### src/rtl/ram_access_sequencer_if.sv
// Bus bundle between the core memory stage, the data-side sequencer and the
// RAM's read port B / write port.
//   slave  : the sequencer's view (takes requests and RAM read data, drives
//            responses and the RAM read/write addresses, data and enable)
//   master : the core + RAM side (drives requests and RAM read data)
// Request : req_valid, req_ready, req_write, req_funct3, req_addr, req_wdata
// Response: rsp_valid, rsp_rdata, rsp_error
// RAM     : ram_read_address, ram_data_out, ram_write_address, ram_data_in,
//           ram_write_enable
interface ram_access_sequencer_if #(
  parameter int RAM_A_WIDTH = 12
);
  logic                   req_valid;
  logic                   req_ready;
  logic                   req_write;
  logic [2:0]             req_funct3;
  logic [31:0]            req_addr;
  logic [31:0]            req_wdata;
  logic                   rsp_valid;
  logic [31:0]            rsp_rdata;
  logic                   rsp_error;
  logic [RAM_A_WIDTH-1:0] ram_read_address;
  logic [31:0]            ram_data_out;
  logic [RAM_A_WIDTH-1:0] ram_write_address;
  logic [31:0]            ram_data_in;
  logic                   ram_write_enable;

  modport slave (
    input  req_valid, req_write, req_funct3, req_addr, req_wdata, ram_data_out,
    output req_ready, rsp_valid, rsp_rdata, rsp_error,
           ram_read_address, ram_write_address, ram_data_in, ram_write_enable
  );

  modport master (
    output req_valid, req_write, req_funct3, req_addr, req_wdata, ram_data_out,
    input  req_ready, rsp_valid, rsp_rdata, rsp_error,
           ram_read_address, ram_write_address, ram_data_in, ram_write_enable
  );
endinterface

### src/rtl/ram_access_sequencer.sv
// Data-side controller for a single-write-port, registered-read 32-bit word
// RAM without byte enables. Takes one RISC-V load/store at a time, turns
// SB/SH into read-modify-write on RAM port B + write port, extracts and
// extends sub-word load data, and flags misaligned / illegal-width accesses.
// Ports:
//   clock : single clock, posedge
//   reset : synchronous, active-high
//   bus   : ram_access_sequencer_if.slave (request, response, RAM port B and
//           write port signals)
module ram_access_sequencer #(
  parameter int RAM_A_WIDTH = 12
) (
  input  logic                   clock,
  input  logic                   reset,
  ram_access_sequencer_if.slave  bus
);

  typedef enum logic [1:0] {
    IDLE  = 2'd0,
    READ  = 2'd1,
    WRITE = 2'd2
  } state_e;

  state_e                 state_q, state_d;
  logic [RAM_A_WIDTH-1:0] idx_q, idx_d;
  logic [1:0]             lane_q, lane_d;
  logic [2:0]             f3_q, f3_d;
  logic                   wr_q, wr_d;
  logic [15:0]            wdata_q, wdata_d;
  logic [31:0]            merge_q, merge_d;
  logic                   rsp_valid_q, rsp_valid_d;
  logic [31:0]            rsp_rdata_q, rsp_rdata_d;
  logic                   rsp_error_q, rsp_error_d;

  logic        accept;
  logic        req_err;
  logic [4:0]  shamt;
  logic [31:0] shifted;
  logic [31:0] load_val;
  logic [31:0] lane_mask;
  logic [31:0] merged;

  // Upper address bits alias onto the RAM and are intentionally ignored.
  logic unused_addr_hi;
  assign unused_addr_hi = ^bus.req_addr[31:RAM_A_WIDTH+2];

  assign bus.req_ready         = (state_q == IDLE) && !reset;
  assign accept                = bus.req_valid && bus.req_ready;
  // In IDLE the RAM samples the request's word index on the accept edge.
  assign bus.ram_read_address  = (state_q == IDLE) ? bus.req_addr[RAM_A_WIDTH+1:2] : idx_q;
  assign bus.ram_write_enable  = (state_q == WRITE) && !reset;
  assign bus.ram_write_address = idx_q;
  assign bus.ram_data_in       = merge_q;
  assign bus.rsp_valid         = rsp_valid_q;
  assign bus.rsp_rdata         = rsp_rdata_q;
  assign bus.rsp_error         = rsp_error_q;

  always_comb begin
    req_err = 1'b0;
    if (bus.req_write) begin
      if (!(bus.req_funct3 inside {3'b000, 3'b001, 3'b010})) req_err = 1'b1;
    end else begin
      if (bus.req_funct3 inside {3'b011, 3'b110, 3'b111}) req_err = 1'b1;
    end
    if ((bus.req_funct3 inside {3'b001, 3'b101}) && bus.req_addr[0]) req_err = 1'b1;
    if ((bus.req_funct3 == 3'b010) && (bus.req_addr[1:0] != 2'b00)) req_err = 1'b1;
  end

  // Lane extraction for loads and lane replacement for SB/SH share one shifter
  // amount; SH is always half-aligned here so the 16-bit mask never straddles.
  always_comb begin
    shamt   = {lane_q, 3'b000};
    shifted = bus.ram_data_out >> shamt;
    case (f3_q)
      3'b000:  load_val = {{24{shifted[7]}}, shifted[7:0]};
      3'b001:  load_val = {{16{shifted[15]}}, shifted[15:0]};
      3'b100:  load_val = {24'h000000, shifted[7:0]};
      3'b101:  load_val = {16'h0000, shifted[15:0]};
      default: load_val = bus.ram_data_out;
    endcase
    lane_mask = (f3_q[0] ? 32'h0000_FFFF : 32'h0000_00FF) << shamt;
    merged    = (bus.ram_data_out & ~lane_mask) | (({16'h0000, wdata_q} << shamt) & lane_mask);
  end

  always_comb begin
    state_d     = state_q;
    idx_d       = idx_q;
    lane_d      = lane_q;
    f3_d        = f3_q;
    wr_d        = wr_q;
    wdata_d     = wdata_q;
    merge_d     = merge_q;
    rsp_valid_d = 1'b0;
    rsp_rdata_d = rsp_rdata_q;
    rsp_error_d = rsp_error_q;
    unique case (state_q)
      IDLE: begin
        if (accept) begin
          if (req_err) begin
            rsp_valid_d = 1'b1;
            rsp_error_d = 1'b1;
            rsp_rdata_d = '0;
          end else begin
            idx_d   = bus.req_addr[RAM_A_WIDTH+1:2];
            lane_d  = bus.req_addr[1:0];
            f3_d    = bus.req_funct3;
            wr_d    = bus.req_write;
            wdata_d = bus.req_wdata[15:0];
            // Full-word stores need no read; skip straight to the write.
            if (bus.req_write && (bus.req_funct3 == 3'b010)) begin
              merge_d = bus.req_wdata;
              state_d = WRITE;
            end else begin
              state_d = READ;
            end
          end
        end
      end
      READ: begin
        if (wr_q) begin
          merge_d = merged;
          state_d = WRITE;
        end else begin
          rsp_valid_d = 1'b1;
          rsp_error_d = 1'b0;
          rsp_rdata_d = load_val;
          state_d     = IDLE;
        end
      end
      WRITE: begin
        rsp_valid_d = 1'b1;
        rsp_error_d = 1'b0;
        rsp_rdata_d = '0;
        state_d     = IDLE;
      end
      default: state_d = IDLE;
    endcase
  end

  always_ff @(posedge clock) begin
    if (reset) begin
      state_q     <= IDLE;
      idx_q       <= '0;
      lane_q      <= '0;
      f3_q        <= '0;
      wr_q        <= 1'b0;
      wdata_q     <= '0;
      merge_q     <= '0;
      rsp_valid_q <= 1'b0;
      rsp_rdata_q <= '0;
      rsp_error_q <= 1'b0;
    end else begin
      state_q     <= state_d;
      idx_q       <= idx_d;
      lane_q      <= lane_d;
      f3_q        <= f3_d;
      wr_q        <= wr_d;
      wdata_q     <= wdata_d;
      merge_q     <= merge_d;
      rsp_valid_q <= rsp_valid_d;
      rsp_rdata_q <= rsp_rdata_d;
      rsp_error_q <= rsp_error_d;
    end
  end

endmodule
### src/flat_wrapper.sv
// flat-port wrapper written by rule: the top's interface ports become plain ports
module ram_access_sequencer_flat 
#(
  parameter int RAM_A_WIDTH = 12
)
  (clock, reset, bus_req_valid, bus_req_write, bus_req_funct3, bus_req_addr, bus_req_wdata, bus_ram_data_out, bus_req_ready, bus_rsp_valid, bus_rsp_rdata, bus_rsp_error, bus_ram_read_address, bus_ram_write_address, bus_ram_data_in, bus_ram_write_enable);
  ram_access_sequencer_if #(.RAM_A_WIDTH(RAM_A_WIDTH)) bus_i ();
  input  logic clock;
  input  logic reset;
  input wire logic [$bits(bus_i.req_valid)-1:0] bus_req_valid;
  input wire logic [$bits(bus_i.req_write)-1:0] bus_req_write;
  input wire logic [$bits(bus_i.req_funct3)-1:0] bus_req_funct3;
  input wire logic [$bits(bus_i.req_addr)-1:0] bus_req_addr;
  input wire logic [$bits(bus_i.req_wdata)-1:0] bus_req_wdata;
  input wire logic [$bits(bus_i.ram_data_out)-1:0] bus_ram_data_out;
  output wire logic [$bits(bus_i.req_ready)-1:0] bus_req_ready;
  output wire logic [$bits(bus_i.rsp_valid)-1:0] bus_rsp_valid;
  output wire logic [$bits(bus_i.rsp_rdata)-1:0] bus_rsp_rdata;
  output wire logic [$bits(bus_i.rsp_error)-1:0] bus_rsp_error;
  output wire logic [$bits(bus_i.ram_read_address)-1:0] bus_ram_read_address;
  output wire logic [$bits(bus_i.ram_write_address)-1:0] bus_ram_write_address;
  output wire logic [$bits(bus_i.ram_data_in)-1:0] bus_ram_data_in;
  output wire logic [$bits(bus_i.ram_write_enable)-1:0] bus_ram_write_enable;
  assign bus_i.req_valid = bus_req_valid;
  assign bus_i.req_write = bus_req_write;
  assign bus_i.req_funct3 = bus_req_funct3;
  assign bus_i.req_addr = bus_req_addr;
  assign bus_i.req_wdata = bus_req_wdata;
  assign bus_i.ram_data_out = bus_ram_data_out;
  assign bus_req_ready = bus_i.req_ready;
  assign bus_rsp_valid = bus_i.rsp_valid;
  assign bus_rsp_rdata = bus_i.rsp_rdata;
  assign bus_rsp_error = bus_i.rsp_error;
  assign bus_ram_read_address = bus_i.ram_read_address;
  assign bus_ram_write_address = bus_i.ram_write_address;
  assign bus_ram_data_in = bus_i.ram_data_in;
  assign bus_ram_write_enable = bus_i.ram_write_enable;
  ram_access_sequencer #(.RAM_A_WIDTH(RAM_A_WIDTH)) u_core (.clock(clock), .reset(reset), .bus(bus_i));
endmodule
### config.mk
export PLATFORM = asap7
export DESIGN_NAME = ram_access_sequencer_flat
export DESIGN_NICKNAME = d
export VERILOG_FILES = /design/src/rtl/ram_access_sequencer_if.sv /design/src/rtl/ram_access_sequencer.sv /design/src/flat_wrapper.sv
export SDC_FILE = /design/constraint.sdc
export NUM_CORES = 1
export LEC_CHECK = 0
export BUFFER_PORTS_ARGS = -buffer_cell BUFx2_ASAP7_75t_R
export CAP_MARGIN = 5
export CORE_MARGIN = 1
export CORE_UTILIZATION = 25
export CORNER = WC
export CTS_BUF_LIST = BUFx4_ASAP7_75t_R
export CTS_CLUSTER_SIZE = 16
export DETAILED_ROUTE_END_ITERATION = 7
export GPL_TIMING_DRIVEN = 0
export PLACE_DENSITY = 0.53
export SETUP_SLACK_MARGIN = 2.0
export SLEW_MARGIN = 30
export SYNTH_ARGS = -nofsm -noshare
export SYNTH_HDL_FRONTEND = slang
export SYNTH_SLANG_ARGS = --single-unit
### constraint.sdc
# times in ps, capacitances in fF
create_clock -name clock -period 495 [get_ports clock]
set_input_delay 99 -clock clock [delete_from_list [all_inputs] [get_ports clock]]
set_output_delay 99 -clock clock [all_outputs]
set_load 3 [all_outputs]
==> results of run 1 <==
[Yosys cell counts, drive strengths merged]
cell	count
AO22	3
OA31	1
NOR3	2
OAI22	15
OR5	1
BUF	109
AND4	10
DFFHQN	102
AND3	3
OAI21	2
AOI221	2
AOI211	3
NAND2	97
OR2	27
INV	104
OA211	68
OR4	12
AO32	7
AO21	34
NOR2	12
OR3	19
AND2	55
AOI21	25
AO221	23
OA21	71
[cell families (layout without fill, tap and decap cells)]
family | count (synthesis) | after routing | share of synthesized area, %
buffers and inverters | 213 | 409 | 15.0
AOI/OAI and AO/OA | 254 | 254 | 30.9
DFF | 102 | 102 | 31.5
and+or+nand+nor | 238 | 238 | 22.6
[worst max-delay path: stages (launching register included)]
cell and delay [ps]:
DFFHQNx1 88, BUFx6f 38, NAND2x2 31, BUFx6f 35, OR2x2 26, OA21x2 33, BUFx6f 26
[worst paths after layout]
kind	endpoint	slack, ps	cells past startpoint
min	u_core.state_q[0]	41	3
max reg2reg	u_core.bus.ram_data_in[21]	16	7
min reg2reg	u_core.bus.ram_data_in[31]	92	2
max	bus_ram_read_address[1]	16	6
[power breakdown]
part | internal, mW | switching [mW] | total [mW] | leakage, nW
clock network | 0.0331 | 0.0682 | 0.101 | 23.9
registers | 0.199 | 0.00480 | 0.204 | 261
logic | 0.0544 | 0.0537 | 0.110 | 1420
[metrics by stage]
stage | util (%) | instance area (sq um) | power [mW] | worst slack (ps)
after global placement | 30.0 | 111 | 0.318 | -0.806
after detailed placement | 30.0 | 111 | 0.318 | -2.34
after floorplan | - | 94.5 | 0.287 | 53.1
after global routing | 30.9 | 115 | 0.428 | -2.19
after CTS | 30.5 | 113 | 0.414 | 4.95
final | 30.9 | 115 | 0.415 | 15.7
[per-layer routing]
metal	GRT usage (%)	vias to the layer above	routed length (um)
M1	-	3073	-
M2	17.4	4245	1240
M3	14.1	424	1300
M4	2.77	90	262
M5	2.50	0	139
M6	0	0	0
M7	0	-	0
[cell usage in the layout, fill, tap and decap left out, types with 25 or more instances in the layout]
master,instances
BUFx2,245
INVx1,104
DFFHQNx1,102
NAND2x1,93
OA21x2,71
OA211x2,68
AND2x2,54
AO21x1,34
BUFx6f,33
OR2x2,27
AOI21x1,25
[flip-flops by register name, summed over array words and instances, names as in the netlist]
name                          count
u_core.bus.ram_write_address     12
u_core.bus.rsp_valid              1
u_core.lane_q                     2
u_core.bus.ram_data_in           32
u_core.bus.rsp_error              1
u_core.f3_q                       3
u_core.wdata_q                   16
u_core.state_q                    2
u_core.bus.rsp_rdata             32
u_core.wr_q                       1
[repair_timing]
action	CTS	global route
hold buffers	0	0
setup endpoints to repair	11	37
endpoints found under the hold margin	0	0
pin swaps	1	1
cloned	0	1
setup buffers	3	1
gates resized for setup	7	30
[layout make-up]
class	instances	area, sq um
Tap cell	142	4.14
Timing Repair Buffer	181	14.2
Sequential cell	102	29.7
Clock buffer	10	1.02
Buffer	109	9.87
Fill cell	1865	257
Inverter	104	4.55
Clock inverter	5	0.452
Multi-Input combinational cell	492	50.8
==> results.tsv, run 1 <==
metric	value	unit
max_freq	2090	MHz
grt_pass1_wl	4.21	mm
tightest_slew	144	ps
gp_congestion	0.599	
clock-sinks	102	
synth_seq_cells	102	
setup_tns	0	ps
viasPerCell	6.84	
drc	0	
clkTransAtPathRegs	48	ps
core	372	sq um
routedWlPerCell	2.57	um
ios	195	
die_area	460	sq um
path_class	reg -> out	
fin_hold_ws	41.0	ps
drive_gt1_share	52.9	%
worst_skew_pair.late_latency	99	ps
dr_total_vias	7832	
cts_made_buffers	9	
leakagePower	1700	nW
dpl.hpwl	2.36	mm
slew_headroom	55.1	%
root_buffer	BUFx4	
cp-start-kind	register	
cp.required	396	ps
crit_fanout	8	
fin_nets	1102	
cts.htree.levels	3	
worst_hold_path_type	in -> reg	
syn_nets	910	
syn_area	94.5	sq um
syn2layout_area_growth	21.5	%
rows	71	
maxCapViolations	0	
firstDrtPassIters	4	
critPathLaunch	u_core.state_q[0]	
reg2reg_from	u_core.lane_q[1]	
synth_top_area_share	31.5	%
die_y	21.4	um
fin_crit	479	ps
postSynthCellCount	807	
synth.largest_area_cell	DFFHQNx1	
drv_slew	0	
start_util	25.4	%
diodes	0	
drtAntennaViolNets	0	
skew	7.82	ps
synth-seq-area-share	31.5	%
portBuffers	176	
layout.cells.non_filler	1145	
die_x	21.4	um
synth.avg_cell_area	0.117	sq um
cp.arrival	380	ps
yosys-top-cells-area	DFFHQNx1 (31%), NAND2x1 (8.9%), OA211x2 (8.4%)	
endpoint_kind	primary output	
cts_tree	built	
ys_warn_count	1	
status	finished clean	
synth_cell_type_count	29	
rsz0062_at_grt	yes	
final-hold-violation-count	0	
cts_buffer_depth	2	
peakVddDrop	1250	uV
gr-total-overflow	0	
power_density	3620	nW/um^2
drt-total-wl	2.94	mm
setup_viol	0	
grt_pass1_vias	7398	
track_usage	7.52	%
finalCritPeriodShare	96.8	%
hold_start	bus_req_funct3[2]	
first_iter_violations	178	
grt_max_degree	17	
place_inst	1125	
Note: power is estimated with default switching activity, not from simulation.
==> inputs of run 2 (changes only) <==
--- a/config.mk
+++ b/config.mk
@@ -8,13 +8,13 @@
 export BUFFER_PORTS_ARGS = -buffer_cell BUFx2_ASAP7_75t_R
 export CAP_MARGIN = 5
 export CORE_MARGIN = 1
-export CORE_UTILIZATION = 25
+export CORE_UTILIZATION = 42
 export CORNER = WC
 export CTS_BUF_LIST = BUFx4_ASAP7_75t_R
 export CTS_CLUSTER_SIZE = 16
 export DETAILED_ROUTE_END_ITERATION = 7
 export GPL_TIMING_DRIVEN = 0
-export PLACE_DENSITY = 0.53
+export PLACE_DENSITY = 0.75
 export SETUP_SLACK_MARGIN = 2.0
 export SLEW_MARGIN = 30
 export SYNTH_ARGS = -nofsm -noshare
==> run 2 against run 1 <==
  * Combinational power down 4%
  * Setup slack lost 1.7 ps
  * Non-clock buffer count is 3 higher
  * Critical path type is now reg -> reg
  * Flip-flop and latch count unchanged
  * Sequential power is essentially flat
  * Final area decreased by 1.2%
  * First-iteration DRC count grew 40%
  * Routed wire length shrank 16%
  * Via count up 0.13%
  * Core utilization rose by 20 points
  * Count of clock-buffer cells in the layout decreased by 1
  * Fmax shrank 0.35%
==> results.tsv, run 2 (synthesized netlist as in run 1, its figures left out) <==
metric	value	unit	change
cts_buffer_depth	2		unchanged
critPathLaunch	u_core.state_q[1]		was u_core.state_q[0]
p_clk_share	24.3	%	was 24.4%
final_common_cell	BUFx2		unchanged
seqPwrFrac	49.8	%	was 49.2%
drv_slew	0		unchanged
endpoint_kind	register		was primary output
layout_common_cells	BUFx2 (253), INVx1 (104), DFFHQNx1 (102)		was BUFx2 (245), INVx1 (104), DFFHQNx1 (102)
fin_hold_ws	42.8	ps	was 41.0 ps
finalCritPeriodShare	97.2	%	was 96.8%
multi_input_area	50.8	sq um	about the same
leakagePower	1680	nW	was 1700 nW
fin_crit	481	ps	was 479 ps
diodes	0		unchanged
start_util	42.5	%	was 25.4%
power	0.410	mW	was 0.415 mW
cpLargestDelayFamily	buffers and inverters		unchanged
cts_made_buffers	9		unchanged
reg2reg_from	u_core.state_q[1]		was u_core.lane_q[1]
routed-wl-m3	1.09	mm	was 1.30 mm
cp_common_cell	BUFx2		was BUFx6f
swShare	30.4	%	was 30.5%
dpl.hpwl	1.97	mm	was 2.36 mm
final-hold-violation-count	0		unchanged
drc	0		unchanged
grt_pass1_vias	6931		was 7398
grt_max_degree	18		was 17
fin_nets	1105		was 1102
cts_tree	built		unchanged
first_iter_violations	249		was 178
die_x	17.0	um	was 21.4 um
die_y	17.0	um	was 21.4 um
gr-total-overflow	0		unchanged
syn2layout_area_growth	20.1	%	was 21.5%
design_area	113	sq um	was 115 sq um
peakVddDrop	1180	uV	was 1250 uV
gp_congestion	0.604		was 0.599
portBuffers	176		unchanged
path_class	reg -> reg		was reg -> out
routed-wl-m4	369	um	was 262 um
p_comb_share	25.8	%	was 26.4%
power_density	3610	nW/um^2	was 3620 nW/um^2
cp.required	575	ps	was 396 ps
worst_skew_pair.late_latency	103	ps	was 99 ps
drtAntennaViolNets	0		unchanged
placed_cell_area	111	sq um	about the same
firstDrtPassIters	4		unchanged
worst-path-buf-inv	3		unchanged
worstPathCellList	BUFx6f -> NAND2x2 -> BUFx2 -> OR4x1 -> AOI221x1 -> BUFx2 -> OA211x2 -> OA21x2		was BUFx6f -> NAND2x2 -> BUFx6f -> OR2x2 -> OA21x2 -> BUFx6f
slew_headroom	53.3	%	was 55.1%
crit_fanout	10		was 8
slowest_stage	DFFHQNx1		unchanged
routedWlPerCell	2.22	um	was 2.57 um
skew	9.49	ps	was 7.82 ps
drive_gt1_share	53.0	%	was 52.9%
cp.arrival	560	ps	was 380 ps
track_usage	10.2	%	was 7.52%
viasPerCell	7.02		was 6.84
rows	55		was 71
drt-total-wl	2.48	mm	was 2.94 mm
fill_cells	1181		was 1865
layout.cells.non_filler	1117		was 1145
setup_viol	0		unchanged
seqCellArea	29.7	sq um	unchanged
max_freq	2080	MHz	was 2090 MHz
p_int	0.284	mW	was 0.287 mW
clkTransAtPathRegs	45	ps	was 48 ps
die_area	289	sq um	was 460 sq um
status	finished clean		unchanged
root_buffer	BUFx4		unchanged
cp_slowest_stage_delay	89	ps	was 88 ps
worst_hold_path_type	in -> reg		unchanged
p_sw	0.125	mW	was 0.127 mW
hold_start	bus_req_funct3[2]		unchanged
tightest_slew	149	ps	was 144 ps
ios	195		unchanged
dr_total_vias	7842		was 7832
cts.htree.levels	3		unchanged
m2_length	916	um	was 1.24 mm
clock-sinks	102		unchanged
grt_pass1_wl	3.65	mm	was 4.21 mm
place_inst	1093		was 1125
maxCapViolations	0		unchanged
cp-start-kind	register		unchanged
core	222	sq um	was 372 sq um
-- run 2: path summary, 6_finish.rpt --
path                                      to  cells after the start  slack, ps
setup / recovery  u_core.bus.ram_data_in[30]                      8         14
hold / removal             u_core.state_q[0]                      3         43
setup reg to reg  u_core.bus.ram_data_in[30]                      8         14
hold reg to reg    u_core.bus.ram_data_in[4]                      2         92
-- run 2: what timing repair did --
| item | CTS | global route |
|---|---|---|
| setup buffers | 2 | 5 |
| gates resized for setup | 5 | 16 |
| hold buffers | 0 | 0 |
| pin swaps | 1 | 2 |
| cloned | 1 | 0 |
| setup endpoints to repair | 11 | 36 |
-- run 2: final cells by class --
class	count	share of cell area, %
Clock inverter	7	0.720
Clock buffer	9	0.809
Multi-Input combinational cell	492	44.7
Sequential cell	102	26.2
Tap cell	110	2.83
Timing Repair Buffer	184	12.0
Inverter	104	4.01
Buffer	109	8.70
-- run 2: power groups by stage --
stage,clock (mW),combinational [mW],sequential (mW)
floorplan,0,0.0747,0.212
global placement,0,0.103,0.213
detailed placement,0,0.103,0.213
CTS,0.101,0.104,0.204
global route,0.107,0.110,0.205
finish,0.0998,0.106,0.204
-- run 2: tightest hold or removal path, stage by stage --
cell    delay, ps
BUFx2          31
NOR3x1         20
NOR2x1         18
-- run 2: through the flow --
stage,setup TNS (ps),utilization [%],setup WS [ps]
floorplan,0,-,53.1
global placement,0,49.8,1.26
detailed placement,-1.48,49.8,-1.07
CTS,0,50.7,3.76
global route,-6.37,51.1,-2.57
finish,0,51.1,14.0
-- run 2: layer usage --
layer	vias up	global-route usage (%)	part of all wire, %
M1	3080	-	-
M2	4070	23.5	37
M3	588	18.7	44
M4	100	4.52	15
M5	2	3.22	4.0
M6	2	0	0
M7	-	0.179	0.16
==> inputs of run 3 (changes only) <==
==> constraint.sdc (replaced) <==
# times in ps, capacitances in fF
create_clock -name clock -period 490 [get_ports clock]
set_input_delay 98 -clock clock [delete_from_list [all_inputs] [get_ports clock]]
set_output_delay 98 -clock clock [all_outputs]
set_load 3 [all_outputs]
==> run 3 against run 2 <==
  * Setup slack got worse by 2.1 ps
  * Die area did not move
  * Fmax rose by 0.61%
  * Sequential share of layout area fell by 0.11 points
  * Sequential power barely moved
  * Largest power group unchanged
  * Largest cell class unchanged
  * Clock skew fell by 0.41 ps
  * Core utilization rose by 0.21 points
  * Highest routed layer unchanged
  * Hold slack got worse by 1.2 ps
  * Final area rose by 0.41%
  * Register-to-register slack got worse by 2 ps
==> results.tsv, run 3 (synthesized netlist as in run 1, its figures left out) <==
metric	value	unit	change
hold_end	u_core.state_q[0]		unchanged
top_layer	M7		unchanged
hold_path_depth	3		unchanged
worst_skew_pair.late_latency	102	ps	was 103 ps
ctsHoldBuffers	0		unchanged
max_freq	2090	MHz	was 2080 MHz
dr_total_vias	7875		was 7842
drtAntennaViolNets	0		unchanged
peakVddDrop	1190	uV	was 1180 uV
die_y	17.0	um	unchanged
cts_made_buffers	9		unchanged
syn2layout_area_growth	20.6	%	was 20.1%
viasPerCell	7.05		was 7.02
firstDrtPassIters	4		unchanged
cpLargestDelayFamily	buffers and inverters		unchanged
p_sw	0.126	mW	was 0.125 mW
reg2reg_to	u_core.bus.ram_data_in[11]		was u_core.bus.ram_data_in[30]
design_area	114	sq um	was 113 sq um
rows	55		unchanged
cp.arrival	560	ps	about the same
status	finished clean		unchanged
setup_viol	0		unchanged
final-hold-violation-count	0		unchanged
leakagePower	1700	nW	was 1680 nW
grt_max_degree	18		unchanged
final_common_cell	BUFx2		unchanged
drt-total-wl	2.48	mm	unchanged
hold_start	bus_req_funct3[2]		unchanged
skew	9.08	ps	was 9.49 ps
start_util	42.5	%	unchanged
m2_length	911	um	was 916 um
routed-wl-m4	373	um	was 369 um
seqPwrFrac	49.6	%	was 49.8%
place_inst	1093		unchanged
worst-path-buf-inv	4		was 3
drv_slew	0		unchanged
layout_common_cells	BUFx2 (247), INVx1 (104), DFFHQNx1 (102)		was BUFx2 (253), INVx1 (104), DFFHQNx1 (102)
cp_slowest_stage_delay	89	ps	about the same
cts_tree	built		unchanged
routedWlPerCell	2.22	um	unchanged
crit_fanout	10		unchanged
slew_headroom	53.7	%	was 53.3%
track_usage	10.2	%	unchanged
cp_common_cell	BUFx2		unchanged
fin_crit	478	ps	was 481 ps
worstPathCellList	BUFx6f -> NAND2x2 -> BUFx2 -> OR4x1 -> AO221x1 -> BUFx4f -> NAND2x1 -> OA211x2 -> BUFx2		was BUFx6f -> NAND2x2 -> BUFx2 -> OR4x1 -> AOI221x1 -> BUFx2 -> OA211x2 -> OA21x2
die_x	17.0	um	unchanged
gp_congestion	0.604		unchanged
cts.htree.levels	3		unchanged
reg2reg_from	u_core.state_q[1]		unchanged
p_clk_share	24.3	%	about the same
ios	195		unchanged
tightest_slew	148	ps	was 149 ps
grt_pass1_wl	3.65	mm	unchanged
p_comb_share	26.1	%	was 25.8%
rsz0062_at_grt	yes		
routed-wl-m3	1.09	mm	about the same
drc	0		unchanged
clock-sinks	102		unchanged
slowest_stage	DFFHQNx1		unchanged
endpoint_kind	register		unchanged
gr-total-overflow	0		unchanged
cp.required	572	ps	was 575 ps
path_class	reg -> reg		unchanged
fin_hold_ws	41.7	ps	was 42.8 ps
clkTransAtPathRegs	45	ps	about the same
first_iter_violations	234		was 249
drive_gt1_share	53.0	%	unchanged
core	222	sq um	unchanged
diodes	0		unchanged
placed_cell_area	111	sq um	unchanged
portBuffers	176		unchanged
dpl.hpwl	1.97	mm	unchanged
cp-start-kind	register		unchanged
worst_hold_path_type	in -> reg		unchanged
grt_pass1_vias	6931		unchanged
root_buffer	BUFx4		unchanged
cts_buffer_depth	2		unchanged
fin_nets	1105		unchanged
rrSetupSlack	12	ps	was 14 ps
finalCritPeriodShare	97.6	%	was 97.2%
maxCapViolations	0		unchanged
die_area	289	sq um	unchanged
ff2ff_path_depth	9		was 8
finish.utilization	51.3	%	was 51.1%
swShare	30.4	%	about the same
power	0.416	mW	was 0.410 mW
power_density	3650	nW/um^2	was 3610 nW/um^2
p_int	0.288	mW	was 0.284 mW
layout.cells.non_filler	1117		unchanged
[run 3: worst min-delay path: cells and delay by family]
kind,cells,cell delay (ps)
and+or+nand+nor,2,38
buffers and inverters,1,30
[run 3: cell type report]
cell class,count,area (sq um)
fillers,1178,108
multi-input cells,492,50.8
flip-flops and latches,102,29.7
repair buffers,184,14.0
plain buffers,109,9.93
inverters,104,4.55
well taps,110,3.21
clock buffers,9,0.919
clock inverters,7,0.816
[run 3: power groups by stage]
stage	Clock, mW	Sequential, mW	Combinational, mW
floorplan	0	0.214	0.0754
global placement	0	0.215	0.104
detailed placement	0	0.215	0.104
CTS	0.102	0.206	0.105
global route	0.108	0.207	0.113
finish	0.101	0.206	0.108
[run 3: worst max-delay path by stage]
stage | startpoint | endpoint | slack (ps) | cells after the start
after floorplan | bus_req_funct3[0] | u_core.wdata_q[10] | 49 | 8
after global placement | bus_req_funct3[2] | u_core.wdata_q[14] | -3 | 9
after detailed placement | bus_req_funct3[2] | u_core.wdata_q[11] | -5 | 9
after CTS | u_core.state_q[1] | bus_ram_read_address[1] | 4 | 6
after global routing | u_core.state_q[0] | bus_ram_read_address[9] | -3 | 6
final | u_core.state_q[1] | u_core.bus.ram_data_in[11] | 12 | 9
[run 3: layer usage]
layer,up-vias,global-route usage [%]
M5,2,3.22
M1,3080,-
M2,4122,23.5
M3,573,18.7
M6,2,0
M4,96,4.52
M7,-,0.179
[run 3: timing repair]
| action | 4_1_cts | 5_1_grt |
|---|---|---|
| hold endpoints to repair | 0 | 0 |
| setup endpoints to repair | 11 | 42 |
| cloned | 1 | 0 |
| resized for setup | 6 | 28 |
| pin swaps | 1 | 3 |
| setup buffers | 2 | 5 |
[run 3: metrics by stage]
step,worst slack (ps),setup TNS (ps)
after floorplan,49.1,0
after global placement,-2.74,-11.3
after detailed placement,-5.07,-19.6
after CTS,4.09,0
after global routing,-2.67,-17.0
final,12.0,0
